<file path="src/rtl/he_mem_rd_arbiter.sv">
// Round-robin arbiter sharing one memory AXI read channel among NUM_REQ requesters.
// Winner indices are queued in a route FIFO so in-order read bursts return to their owner.
module he_mem_rd_arbiter #(
  parameter int NUM_REQ          = 2,
  parameter int ADDR_WIDTH       = 32,
  parameter int DATA_WIDTH       = 512,
  parameter int ROUTE_DEPTH_LOG2 = 6
) (
  input  logic                          clk,
  input  logic                          rst,
  input  logic [NUM_REQ-1:0]            req_arvalid,
  output logic [NUM_REQ-1:0]            req_arready,
  input  logic [NUM_REQ*ADDR_WIDTH-1:0] req_araddr,
  input  logic [NUM_REQ*8-1:0]          req_arlen,
  output logic [NUM_REQ-1:0]            req_rvalid,
  input  logic [NUM_REQ-1:0]            req_rready,
  output logic [DATA_WIDTH-1:0]         req_rdata,
  output logic                          req_rlast,
  output logic                          mem_arvalid,
  input  logic                          mem_arready,
  output logic [ADDR_WIDTH-1:0]         mem_araddr,
  output logic [7:0]                    mem_arlen,
  input  logic                          mem_rvalid,
  output logic                          mem_rready,
  input  logic [DATA_WIDTH-1:0]         mem_rdata,
  input  logic                          mem_rlast,
  output logic [ROUTE_DEPTH_LOG2:0]     outstanding
);

  localparam int IDX_W = $clog2(NUM_REQ);
  localparam int DEPTH = 1 << ROUTE_DEPTH_LOG2;
  localparam logic [ROUTE_DEPTH_LOG2:0] DEPTH_CNT = (ROUTE_DEPTH_LOG2+1)'(DEPTH);

  logic [IDX_W-1:0]            rr_ptr_q, rr_ptr_d;
  logic [IDX_W-1:0]            win_idx, cand;
  logic                        win_found;
  logic                        accept;

  logic                        arvalid_q, arvalid_d;
  logic [ADDR_WIDTH-1:0]       araddr_q, araddr_d;
  logic [7:0]                  arlen_q, arlen_d;

  logic [IDX_W-1:0]            route_mem [DEPTH];
  logic [ROUTE_DEPTH_LOG2-1:0] wr_ptr_q, wr_ptr_d, rd_ptr_q, rd_ptr_d;
  logic [ROUTE_DEPTH_LOG2:0]   count_q, count_d;
  logic                        fifo_full, fifo_empty;
  logic [IDX_W-1:0]            head_idx;
  logic                        push, pop;

  // Scan from the farthest candidate back to rr_ptr so the nearest valid one wins.
  // NOTE: every always_comb output gets a default first so no path leaves it unassigned (no latch).
  always_comb begin
    win_idx   = rr_ptr_q;
    win_found = 1'b0;
    cand      = '0;
    for (int k = NUM_REQ - 1; k >= 0; k--) begin
      cand = IDX_W'((int'(rr_ptr_q) + k) % NUM_REQ);
      if (req_arvalid[cand]) begin
        win_idx   = cand;
        win_found = 1'b1;
      end
    end
  end

  assign fifo_full  = (count_q == DEPTH_CNT);
  assign fifo_empty = (count_q == '0);
  assign accept     = !rst && win_found && (!arvalid_q || mem_arready) && !fifo_full;

  always_comb begin
    req_arready = '0;
    if (accept) req_arready[win_idx] = 1'b1;
  end

  always_comb begin
    rr_ptr_d  = rr_ptr_q;
    arvalid_d = arvalid_q;
    araddr_d  = araddr_q;
    arlen_d   = arlen_q;
    if (accept) begin
      rr_ptr_d  = (win_idx == IDX_W'(NUM_REQ - 1)) ? '0 : win_idx + 1'b1;
      arvalid_d = 1'b1;
      araddr_d  = req_araddr[win_idx*ADDR_WIDTH +: ADDR_WIDTH];
      arlen_d   = req_arlen[win_idx*8 +: 8];
    end else if (mem_arready) begin
      arvalid_d = 1'b0;
    end
  end

  // NOTE: sequential state uses non-blocking assignments so all registers update together.
  always_ff @(posedge clk or posedge rst) begin
    if (rst) begin
      rr_ptr_q  <= '0;
      arvalid_q <= 1'b0;
      araddr_q  <= '0;
      arlen_q   <= '0;
    end else begin
      rr_ptr_q  <= rr_ptr_d;
      arvalid_q <= arvalid_d;
      araddr_q  <= araddr_d;
      arlen_q   <= arlen_d;
    end
  end

  assign mem_arvalid = arvalid_q;
  assign mem_araddr  = araddr_q;
  assign mem_arlen   = arlen_q;

  assign head_idx = route_mem[rd_ptr_q];
  assign push     = accept;
  assign pop      = mem_rvalid && mem_rready && mem_rlast;

  always_comb begin
    req_rvalid = '0;
    mem_rready = 1'b0;
    if (!fifo_empty) begin
      req_rvalid[head_idx] = mem_rvalid;
      mem_rready           = req_rready[head_idx];
    end
  end

  assign req_rdata = mem_rdata;
  assign req_rlast = mem_rlast;

  always_comb begin
    wr_ptr_d = wr_ptr_q;
    rd_ptr_d = rd_ptr_q;
    count_d  = count_q;
    if (push) wr_ptr_d = wr_ptr_q + 1'b1;
    if (pop)  rd_ptr_d = rd_ptr_q + 1'b1;
    case ({push, pop})
      2'b10:   count_d = count_q + 1'b1;
      2'b01:   count_d = count_q - 1'b1;
      default: count_d = count_q;
    endcase
  end

  always_ff @(posedge clk or posedge rst) begin
    if (rst) begin
      wr_ptr_q <= '0;
      rd_ptr_q <= '0;
      count_q  <= '0;
    end else begin
      wr_ptr_q <= wr_ptr_d;
      rd_ptr_q <= rd_ptr_d;
      count_q  <= count_d;
    end
  end

  // NOTE: route storage has no reset; entries are only read once the pointers say they are valid.
  always_ff @(posedge clk) begin
    if (push) route_mem[wr_ptr_q] <= win_idx;
  end

  assign outstanding = count_q;

endmodule

</file>
<file path="config.mk">
export PLATFORM = ihp-sg13g2
export DESIGN_NAME = he_mem_rd_arbiter
export DESIGN_NICKNAME = d
export VERILOG_FILES = /design/src/rtl/he_mem_rd_arbiter.sv
export SDC_FILE = /design/constraint.sdc
export NUM_CORES = 1
export LEC_CHECK = 0
export ABC_AREA = 1
export ABC_CLOCK_PERIOD_IN_PS = 1950
export BUFFER_PORTS_ARGS = -buffer_cell sg13g2_buf_4
export CAP_MARGIN = 5
export CORE_AREA = 24 24 373 376
export DETAILED_ROUTE_END_ITERATION = 7
export DIE_AREA = 0 0 397 400
export MAX_ROUTING_LAYER = Metal4
export SLEW_MARGIN = 40
export SYNTH_ARGS = -nofsm -noshare
export SYNTH_HDL_FRONTEND = slang
export SYNTH_SLANG_ARGS = --single-unit
export TNS_END_PERCENT = 30
</file>
<file path="constraint.sdc">
create_clock -name clk -period 1.95 [get_ports clk]
set_clock_uncertainty 0.1 [all_clocks]
set_input_delay 0.0975 -clock clk [delete_from_list [all_inputs] [get_ports clk]]
set_output_delay 0.0975 -clock clk [all_outputs]
set_load 0.02 [all_outputs]
</file>
Word-level counts from Yosys, hierarchy flattened
Memories as Yosys holds them, arrays and structs flattened. Cells that the tools add are included.

Register bits after elaboration: 61. Bits in latches: 0. Bits in writable memories: 64. ROM bits: 0. Input port bits: 601. Output and inout bits: 566. Logic and storage cells: 63. Memories kept: 1.

Memories: route_mem (words 64, width 1, rd ports 1, clocked after memory_dff 0, wr ports 1, RTL line 43) `logic [IDX_W-1:0] route_mem [DEPTH];`.

$add $sub $neg: 6. $mul: 0. Divide/modulo/power cells: 0. Order comparisons: 6. Eq/ne operators: 3. Shift operators: 2. Mux-type cells: 23. Bitwise operators: 1. Reductions and logical operators: 14.

Operator list (number): $shiftx A64 B7 Y32 (1); $mux W1 (18); $shiftx A16 B5 Y8 (1); $pmux W7 S2 (1); $add A6 B1 Y6 const B (2); $lt A1 B2 Y1 const B (4); $add A7 B1 Y7 const B (1); $eq A7 B7 Y1 const B (1); $logic_and A1 B1 Y1 (7); $logic_not A7 Y1 (1); $sub A7 B1 Y7 const B (1); $mux W2 (2); $reduce_bool A2 Y1 (2); $logic_not A1 Y1 (3); $add A1 B1 Y1 const B (2); $and A2 B2 Y2 (1); $demux W1 S1 (2); $eq A2 B1 Y1 const B (1); $eq A2 B2 Y1 const B (1); $ge A1 B1 Y1 const B (2); $logic_or A1 B1 Y1 (1).

Depth between registers and ports, before layout
Gate-level depths: netlist of the first run.

Word-level depth: 10. Depth in mapped cells: 24. Gate-level depth less buffers: 21.

Worst setup path before layout of the first run
Ideal clock, no wire load.

Kind: reg-to-reg. From: register rd_ptr_q[1]. To: register count_q[6] (netlist: outstanding[6]). Data arrival time: 1.634 ns. Data required time: 1.725 ns. Setup slack: 0.090 ns. Stages on the path, launching flop included: 24. Buffers on the path: 3. Period minus slack after synthesis: 1.860 ns. Cell sequence: dfrbpq_1 -> buf_16 -> buf_8 -> nand3_1 -> nand2_1 -> nor2_1 -> nand2_1 -> nand3_1 -> nand3_1 -> nand3_1 -> nand2_2 -> nand2_2 -> nand2_2 -> nand3_1 -> buf_4 -> inv_4 -> nand2_1 -> nand2_2 -> nor2_1 -> nand2_1 -> nand2_1 -> o21ai_1 -> nand3_1 -> xnor2_1.

Longest elaborated chain between the ends: 8.

Ends and longest elaborated chain: start: declaration (RTL line 44) `logic [ROUTE_DEPTH_LOG2-1:0] wr_ptr_q, wr_ptr_d, rd_ptr_q, rd_ptr_d;`; start signal: assignment (RTL line 144) `rd_ptr_q <= rd_ptr_d;`; $mem_v2 Z64 W1 (*); $mux W1 (not written as such) (*) (2 in series) (RTL line 117) `mem_rready = req_rready[head_idx];`; $mux W1 (*) (RTL line 115) `if (!fifo_empty) begin`; $logic_and A1 B1 Y1 (*) (2 in series) (RTL line 110) `assign pop = mem_rvalid && mem_rready && mem_rlast;`; $eq A2 B1 Y1 or $eq A2 B2 Y1 (tied branches) (RTL line 130) `case ({push, pop})`; $pmux W7 S2 or $reduce_bool A2 Y1 (tied branches); end signal: assignment (RTL line 145) `count_q <= count_d;`; end: declaration (RTL line 45) `logic [ROUTE_DEPTH_LOG2:0] count_q, count_d;`.

Mark *: on every way between the ends. The rest lies on a longest branch, timed or not. The select of a mux whose other input is x is not followed. A chain may end at the register's enable or synchronous reset.

Final worst setup path of the first run
From: register rd_ptr_q[0]. To: register count_q[4] (netlist: outstanding[4]).

The elaborated chain is that of the path after synthesis.

==> results of run 1 <==
power groups by stage:
stage	logic (mW)	registers, mW	clock network [mW]
after floorplan	2.25	4.94	0
after detailed placement	3.02	4.91	0
after CTS	3.16	4.91	4.87
after global placement	2.99	4.92	0
final	3.18	4.91	4.84
after global routing	3.52	4.98	5.00
final timing paths:
path                                     from              to
worst min register to register  route_mem[33]   route_mem[33]
worst max-delay path              rd_ptr_q[0]  outstanding[4]
max in group asynchronous                 rst  mem_araddr[11]
worst max register to register    rd_ptr_q[0]  outstanding[4]
worst min-delay path              mem_arready     mem_arvalid
min in group asynchronous                 rst     rd_ptr_q[4]
metrics by stage:
stage          setup WS (ns)  total power, mW  TNS (ns)
6_report              -0.103             12.9    -0.314
5_1_grt               -0.337             13.5     -1.77
4_1_cts              -0.0943             12.9    -0.284
3_5_place_dp          -0.199             7.93    -0.930
3_3_place_gp          -0.126             7.90    -0.409
2_1_floorplan         0.0903             7.20         0
registers in the layout, summed over array words and instances (netlist names):
name         flops
route_mem       64
mem_araddr      32
mem_arlen        8
outstanding      7
rd_ptr_q         6
wr_ptr_q         6
mem_arvalid      1
rr_ptr_q         1
kinds of logic (layout without fill, tap and decap cells):
family                    after synthesis  in the layout  share of synthesized area
AOI/OAI and AO/OA                     106            106                     0.0637
other                                   1             64                   0.000469
DFF                                   125            125                      0.396
and+or+nand+nor                       463            463                      0.237
buffers and inverters                 591            427                      0.289
xor gates and xnor gates               15             15                     0.0141
worst max-delay path, delay by kind of cell, from the launching register on:
kind / cells / cell delay (ns)
and+or+nand+nor: 16 / 1.09
DFF: 1 / 0.20
AOI/OAI and AO/OA: 1 / 0.06
xor gates and xnor gates: 1 / 0.08
buffers and inverters: 5 / 0.41
layout make-up:
type                       count  area (um^2)
sequential                   125         6130
fill                        8734       103000
inverter                      39          250
multi-input combinational    584         4900
tie                           64          464
timing repair buffer         336         4430
clock buffer                  49         2220
clock inverter                 3         16.3
metal layers:
layer / wire length [um] / track usage
Metal5: 0 / -
Metal4: 2500 / 0.00620
Metal3: 48400 / 0.140
Metal2: 31000 / 0.109
layout by cell type (no fill, tap or decap):
| cell type | Yosys | layout |
|---|---|---|
| sg13g2_tiehi | 1 | 64 |
| sg13g2_inv_1 | 34 | 37 |
| sg13g2_nand3b_1 | 1 | 1 |
| sg13g2_nor2b_2 | 0 | 1 |
| sg13g2_a21oi_1 | 20 | 20 |
| sg13g2_xor2_1 | 1 | 1 |
| sg13g2_nand2_1 | 279 | 277 |
| sg13g2_buf_16 | 3 | 49 |
| sg13g2_buf_4 | 3 | 145 |
| sg13g2_nor2b_1 | 16 | 15 |
| sg13g2_buf_8 | 4 | 11 |
| sg13g2_nor3_2 | 0 | 2 |
| sg13g2_a21oi_2 | 1 | 1 |
| sg13g2_o21ai_1 | 78 | 78 |
| sg13g2_nand2_2 | 7 | 9 |
| sg13g2_dfrbpq_2 | 0 | 2 |
| sg13g2_xnor2_1 | 14 | 14 |
| sg13g2_a22oi_1 | 5 | 5 |
| sg13g2_nor2_2 | 2 | 2 |
| sg13g2_nor3_1 | 9 | 7 |
| sg13g2_nand3_1 | 88 | 88 |
| sg13g2_dlygate4sd3_1 | 0 | 80 |
| sg13g2_buf_2 | 2 | 18 |
| sg13g2_a21o_1 | 1 | 1 |
| sg13g2_inv_2 | 1 | 1 |
| sg13g2_a221oi_1 | 1 | 1 |
| sg13g2_nor2_1 | 26 | 26 |
| sg13g2_nand2b_1 | 28 | 28 |
| sg13g2_buf_1 | 540 | 82 |
| sg13g2_inv_8 | 2 | 2 |
| sg13g2_and2_1 | 6 | 6 |
| sg13g2_nor4_1 | 1 | 1 |
| sg13g2_inv_4 | 2 | 2 |
| sg13g2_dfrbpq_1 | 125 | 123 |
repair_timing:
action / CTS / global route
gates resized for setup: 6 / 9
hold endpoints to repair: 40 / 0
endpoints found under the setup margin: 10 / 20
setup buffers: 1 / 1
pin swaps: 1 / 3
cloned: 0 / 0
hold buffers: 80 / 0
==> PnR_summary.wiki, run 1 <==
{| class="wikitable"
! Metric !! Value
|-
| Ratio of cells with drive above 1 in the final layout || 0.204
|-
| Number of antenna violations at the first check in global routing || 0
|-
| Peak supply drop || 18.3 mV
|-
| First drt pass iteration count || 4
|-
| Placeable Area || 121000 um^2
|-
| First DRT Iteration DRCs || 356
|-
| Crit-path slowest cell || sg13g2_dfrbpq_2
|-
| CTS tree || done
|-
| GP Congestion || 0.828
|-
| Setup-violating endpoint count in the final report || 4
|-
| Number of cells traversed by the worst hold path || 3
|-
| Netlist area before placement || 15500 um^2
|-
| Share of the synthesized area in the top cell type || 0.396
|-
| Post-DP HPWL || 70800 um
|-
| Internal power consumption || 9.64 mW
|-
| Switching power || 3.27 mW
|-
| Post-route antenna net violation count || 0
|-
| Most common cell in the synthesized netlist || sg13g2_buf_1
|-
| RSZ-0062 raised after global routing || yes
|-
| Highest clock rate || 0.487 GHz
|-
| Insertion delay to the later sink of the worst-skew pair || 0.29 ns
|-
| Biggest area contributors in the synthesized netlist || sg13g2_dfrbpq_1 (40%), sg13g2_buf_1 (25%), sg13g2_nand2_1 (13%)
|-
| Overflow left after global routing || 0
|-
| Depth of the CTS H-tree || 5
|-
| Minimum clock period after layout || 2.05 ns
|-
| Result of the run || finished, violations left
|-
| Seq/Total Area, Yosys || 0.396
|-
| Count of max-cap constraint violations || 0
|-
| Number of buffers added on ports || 142
|-
| Clock input transition at the sequential cells of the worst setup and hold paths || 0.02 ns
|-
| Power Density || 702 nW/um^2
|-
| Area growth from synthesis to layout || 19.0%
|-
| Portion of total power attributed to the clock network || 0.374
|-
| WL per Instance || 68.3 um
|-
| Vias in the first global route || 7852
|-
| Final instance area || 18400 um^2
|-
| Startpoint type of the worst setup path || flop
|-
| Cells traversed along the worst timing path || buf_8 > inv_8 > buf_4 > nand3_1 > nand2_1 > nor2_1 > nand2_1 > nand3_1 > nand3_1 > nand3_1 > nand2_2 > nand2_2 > nand2_2 > nand3_1 > buf_4 > nand2_1 > nand2_2 > nor2_1 > nand2_1 > nand2_1 > buf_1 > xnor2_1 > a21oi_1
|-
| Final worst setup slack || -0.103 ns
|-
| Worst hold margin || 0.0260 ns
|-
| Number of primary I/O pins || 1167
|-
| Antenna diode count || 0
|-
| Y dimension of the die || 400 um
|-
| Part of the cycle the worst path needs || 1.05
|-
| Hold violation count in the final report || 0
|-
| Initial core utilization || 0.127
|-
| Util after Layout || 0.152
|-
| First-pass GRT wire length || 102000 um
|-
| Start-to-end type of the worst setup path || flop to flop
|-
| Worst min path class || input port to flop
|-
| Failing checks || fanout limit, setup timing
|-
| Slew Viols, Final || 0
|-
| Largest fanout on the critical path || 7
|-
| Yosys synthesis warning count || 1
|-
| FP Rows || 92
|-
| R2R cell count || 23
|-
| Worst-Margin Slew || 0.327 ns
|-
| Maximum number of pins on one net before global-route repair || 17
|-
| Clock Path Buffers || 3
|-
| Commonest cells in the netlist || sg13g2_buf_1 (540), sg13g2_nand2_1 (279), sg13g2_dfrbpq_1 (125)
|-
| Drt total wl || 81900 um
|-
| Routed via count || 7505
|-
| CTS buffer count || 49
|-
| Max-fanout violation count || 1
|-
| Non-filler cells, final || 1200
|-
| Worst-case headroom to the max-slew limit || 0.870
|-
| Number of synthesized register bits || 125
|-
| WP data arrival || 2.12 ns
|-
| Number of well-tap cells placed || 0
|-
| Die footprint || 159000 um^2
|-
| Reg-to-reg slack, setup || -0.10 ns
|-
| Static Leak || 6590 nW
|-
| Comb pwr share || 0.246
|-
| Drc violations || 0
|-
| Required time of the critical path || 2.02 ns
|-
| Overall routing resource usage || 0.0895
|-
| Avg Synthesized Cell Area || 11.9 um^2
|-
| Prevailing post-synth register cell || sg13g2_dfrbpq_1
|-
| Number of placed instances, taps included || 1066
|-
| Count of unique library cells instantiated by Yosys || 30
|-
| Placed Area || 14800 um^2
|-
| # clock sinks || 125
|-
| Biggest area consumer among synthesized cells || sg13g2_dfrbpq_1
|-
| Cell count after synthesis || 1301
|-
| Sequential share of power || 0.380
|-
| CP max stage delay || 0.20 ns
|-
| Cell at the root of the clock tree || sg13g2_buf_16
|-
| Worst Setup End Kind || flop
|-
| Width of the die || 397 um
|-
| Number of nets in the finished design || 1800
|-
| Vias per cell || 6.25
|-
| Net switching share of the total power || 0.253
|}
No activity file was read; power rests on OpenSTA's default activity.
==> run 2: changes to the inputs <==
==> constraint.sdc (replaced) <==
create_clock -name clk -period 1.95 [get_ports clk]
set_clock_uncertainty 0.1 [all_clocks]
set_input_delay 0.39 -clock clk [delete_from_list [all_inputs] [get_ports clk]]
set_output_delay 0.39 -clock clk [all_outputs]
set_load 0.02 [all_outputs]
==> PnR_summary.wiki, run 2 (synthesis gave the netlist of run 1 again) <==
{| class="wikitable"
! Metric !! Value
|-
| Number of nets in the finished design || 1738 (-3.4%)
|-
| Overall routing resource usage || 0.0876 (-0.00195)
|-
| Hold violation count in the final report || 0 (unchanged)
|-
| Vias per cell || 6.20 (-0.92%)
|-
| CTS buffer count || 49 (unchanged)
|-
| Minimum clock period after layout || 2.15 ns (+0.0941 ns)
|-
| Number of buffers added on ports || 142 (unchanged)
|-
| Drt total wl || 79800 um (-2.6%)
|-
| Ratio of cells with drive above 1 in the final layout || 0.221 (+0.0164)
|-
| Worst-Margin Slew || 0.465 ns (+0.139 ns)
|-
| Part of the cycle the worst path needs || 1.10 (+0.0483)
|-
| Reg-to-reg slack, setup || -0.20 ns (-0.09 ns)
|-
| Antenna diode count || 0 (unchanged)
|-
| WL per Instance || 70.1 um (+2.7%)
|-
| Result of the run || finished, violations left
|-
| Capture point of the worst reg-to-reg path || outstanding[4]
|-
| Startpoint type of the worst setup path || flop
|-
| CTS tree || done
|-
| Critical register-to-register path startpoint || rd_ptr_q[0]
|-
| # clock sinks || 125 (unchanged)
|-
| Overflow left after global routing || 0 (unchanged)
|-
| Depth of the CTS H-tree || 5 (unchanged)
|-
| Hold buffer count at CTS || 0 (-100%)
|-
| Failing checks || fanout limit, setup timing
|-
| Post-route antenna net violation count || 0 (unchanged)
|-
| Peak supply drop || 21.3 mV (+16%)
|-
| Clock Path Buffers || 3 (unchanged)
|-
| Crit-path slowest cell || sg13g2_dfrbpq_1
|-
| Post-DP HPWL || 71500 um (+0.99%)
|-
| Cell repeated most along the worst path || sg13g2_nand3_1
|-
| Highest clock rate || 0.466 GHz (-4.4%)
|-
| Placeable Area || 121000 um^2 (unchanged)
|-
| Clock input transition at the sequential cells of the worst setup and hold paths || 0.02 ns (about the same)
|-
| Cell at the root of the clock tree || sg13g2_buf_16
|-
| GP Congestion || 0.831 (+0.34%)
|-
| Routed via count || 7052 (-6.0%)
|-
| Register with the highest flop count || route_mem
|-
| Placed Area || 14900 um^2 (+0.87%)
|-
| FP Rows || 92 (unchanged)
|-
| First drt pass iteration count || 5 (+1)
|-
| Start-to-end type of the worst setup path || flop to flop
|-
| Y dimension of the die || 400 um (unchanged)
|-
| First-pass GRT wire length || 99000 um (-3.0%)
|-
| CP max stage delay || 0.18 ns (-0.02 ns)
|-
| Number of well-tap cells placed || 0 (unchanged)
|-
| Worst Setup End Kind || flop
|-
| Number of cells traversed by the worst hold path || 3 (unchanged)
|-
| Insertion delay to the later sink of the worst-skew pair || 0.29 ns (about the same)
|-
| Width of the die || 397 um (unchanged)
|-
| Sum of negative setup slack || -1.32 ns (-1.00 ns)
|-
| RSZ-0062 raised after global routing || yes
|-
| Hold path startpoint || req_araddr[62]
|-
| Total of fill cells in the finished design || 8887 (+1.8%)
|-
| Required time of the critical path || 2.02 ns (about the same)
|-
| Setup-violating endpoint count in the final report || 12 (+8)
|-
| Leading cell type in the layout, fill and taps excluded || sg13g2_nand2_1
|-
| Static Leak || 6610 nW (+0.43%)
|-
| Die footprint || 159000 um^2 (unchanged)
|-
| Drc violations || 0 (unchanged)
|-
| Power Density || 743 nW/um^2 (+5.9%)
|-
| Slew Viols, Final || 0 (unchanged)
|-
| Worst-case headroom to the max-slew limit || 0.814 (-0.0553)
|-
| Final instance area || 17300 um^2 (-6.0%)
|-
| Max-fanout violation count || 1 (unchanged)
|-
| Number of antenna violations at the first check in global routing || 0 (unchanged)
|-
| R2R cell count || 23 (unchanged)
|-
| Cells traversed along the worst timing path || buf_8 > inv_8 > buf_1 > nand3_1 > nor2b_1 > nand2_1 > nand3_1 > nand3_1 > nand3_1 > nand2_2 > nand2_2 > buf_1 > nand2_2 > nand3_1 > buf_4 > nand2_1 > nand2_2 > nor2_1 > nand2_1 > nand2_1 > buf_1 > xnor2_1 > a21oi_1
|-
| Number of primary I/O pins || 1167 (unchanged)
|-
| Count of max-cap constraint violations || 0 (unchanged)
|-
| Largest fanout on the critical path || 7 (unchanged)
|-
| Multi-input gate area in the final layout || 4900 um^2 (about the same)
|-
| Most used cells in the layout excluding fill and tap cells || sg13g2_nand2_1 (278), sg13g2_buf_4 (150), sg13g2_dfrbpq_1 (123)
|-
| Area growth from synthesis to layout || 11.9%
|-
| Initial core utilization || 0.127 (unchanged)
|-
| Worst min path class || input port to flop
|-
| Destination of the worst hold path || mem_araddr[30]
|-
| WP data arrival || 2.21 ns (+0.09 ns)
|-
| Vias in the first global route || 7602 (-3.2%)
|-
| Maximum number of pins on one net before global-route repair || 17 (unchanged)
|-
| Sequential standard cell area || 6130 um^2 (unchanged)
|-
| Final worst setup slack || -0.197 ns (-0.0941 ns)
|-
| Flip-flop count of the largest register after layout || 64 (unchanged)
|-
| First DRT Iteration DRCs || 318 (-11%)
|}
==> run 2: changes by cell type in the layout (fill, tap and decap cells not counted), sizes merged <==
cell         before  now
dlygate4sd3      80    0
buf             305  323
==> run 2: routing by layer <==
metal	wire length (um)	vias up	track usage
Metal3	48100	198	0.140
Metal1	-	3293	-
Metal2	29700	3561	0.103
Metal5	0	-	-
Metal4	1940	0	0.00596
==> run 2: worst max-delay path: cells and delay by family, from the launching register on <==
kind | cells | cell delay, ns
flops | 1 | 0.18
xor+xnor | 1 | 0.08
simple gates | 15 | 1.07
compound gates | 1 | 0.06
buf+inv | 6 | 0.50
==> run 2: power by group <==
group          internal [mW]  switching, mW  total, mW
Clock                   3.64           1.19       4.83
Sequential              4.54          0.352       4.89
Combinational           1.43           1.71       3.13
Total                   9.60           3.25       12.9
==> run 2: stage by stage <==
step	hold slack [ns]	worst slack [ns]	util	std cells	power, mW
6_report	0.175	-0.197	0.143	1138	12.9
3_3_place_gp	0.179	-0.109	0.123	1080	7.89
5_1_grt	0.122	-0.436	0.143	1138	13.4
3_5_place_dp	0.184	-0.185	0.123	1080	7.92
4_1_cts	0.122	-0.166	0.142	1137	12.9
2_1_floorplan	0.166	0.0903	-	1364	7.20
==> run 2: cell type report <==
cell class | count | share of cell area
Clock inverter | 3 | 0.000944
Tie cell | 64 | 0.0269
Sequential cell | 125 | 0.354
Clock buffer | 49 | 0.128
Multi-Input combinational cell | 584 | 0.283
Inverter | 39 | 0.0145
Timing Repair Buffer | 274 | 0.192
==> run 2: how the worst max path moves through the flow <==
stage	slack [ns]	start	endpoint	depth (start not counted)
final	-0.20	rd_ptr_q[0]	outstanding[4]	23
after global routing	-0.44	rd_ptr_q[1]	outstanding[5]	23
after CTS	-0.17	rd_ptr_q[0]	mem_rready	14
after detailed placement	-0.19	rd_ptr_q[1]	outstanding[4]	20
after global placement	-0.11	rd_ptr_q[1]	outstanding[5]	21
after floorplan	0.09	rd_ptr_q[1]	outstanding[6]	23
==> run 2: repair_timing <==
item	in CTS	in global routing
setup buffers	5	1
setup endpoints to repair	14	15
resized for setup	14	3
pin swaps	11	4
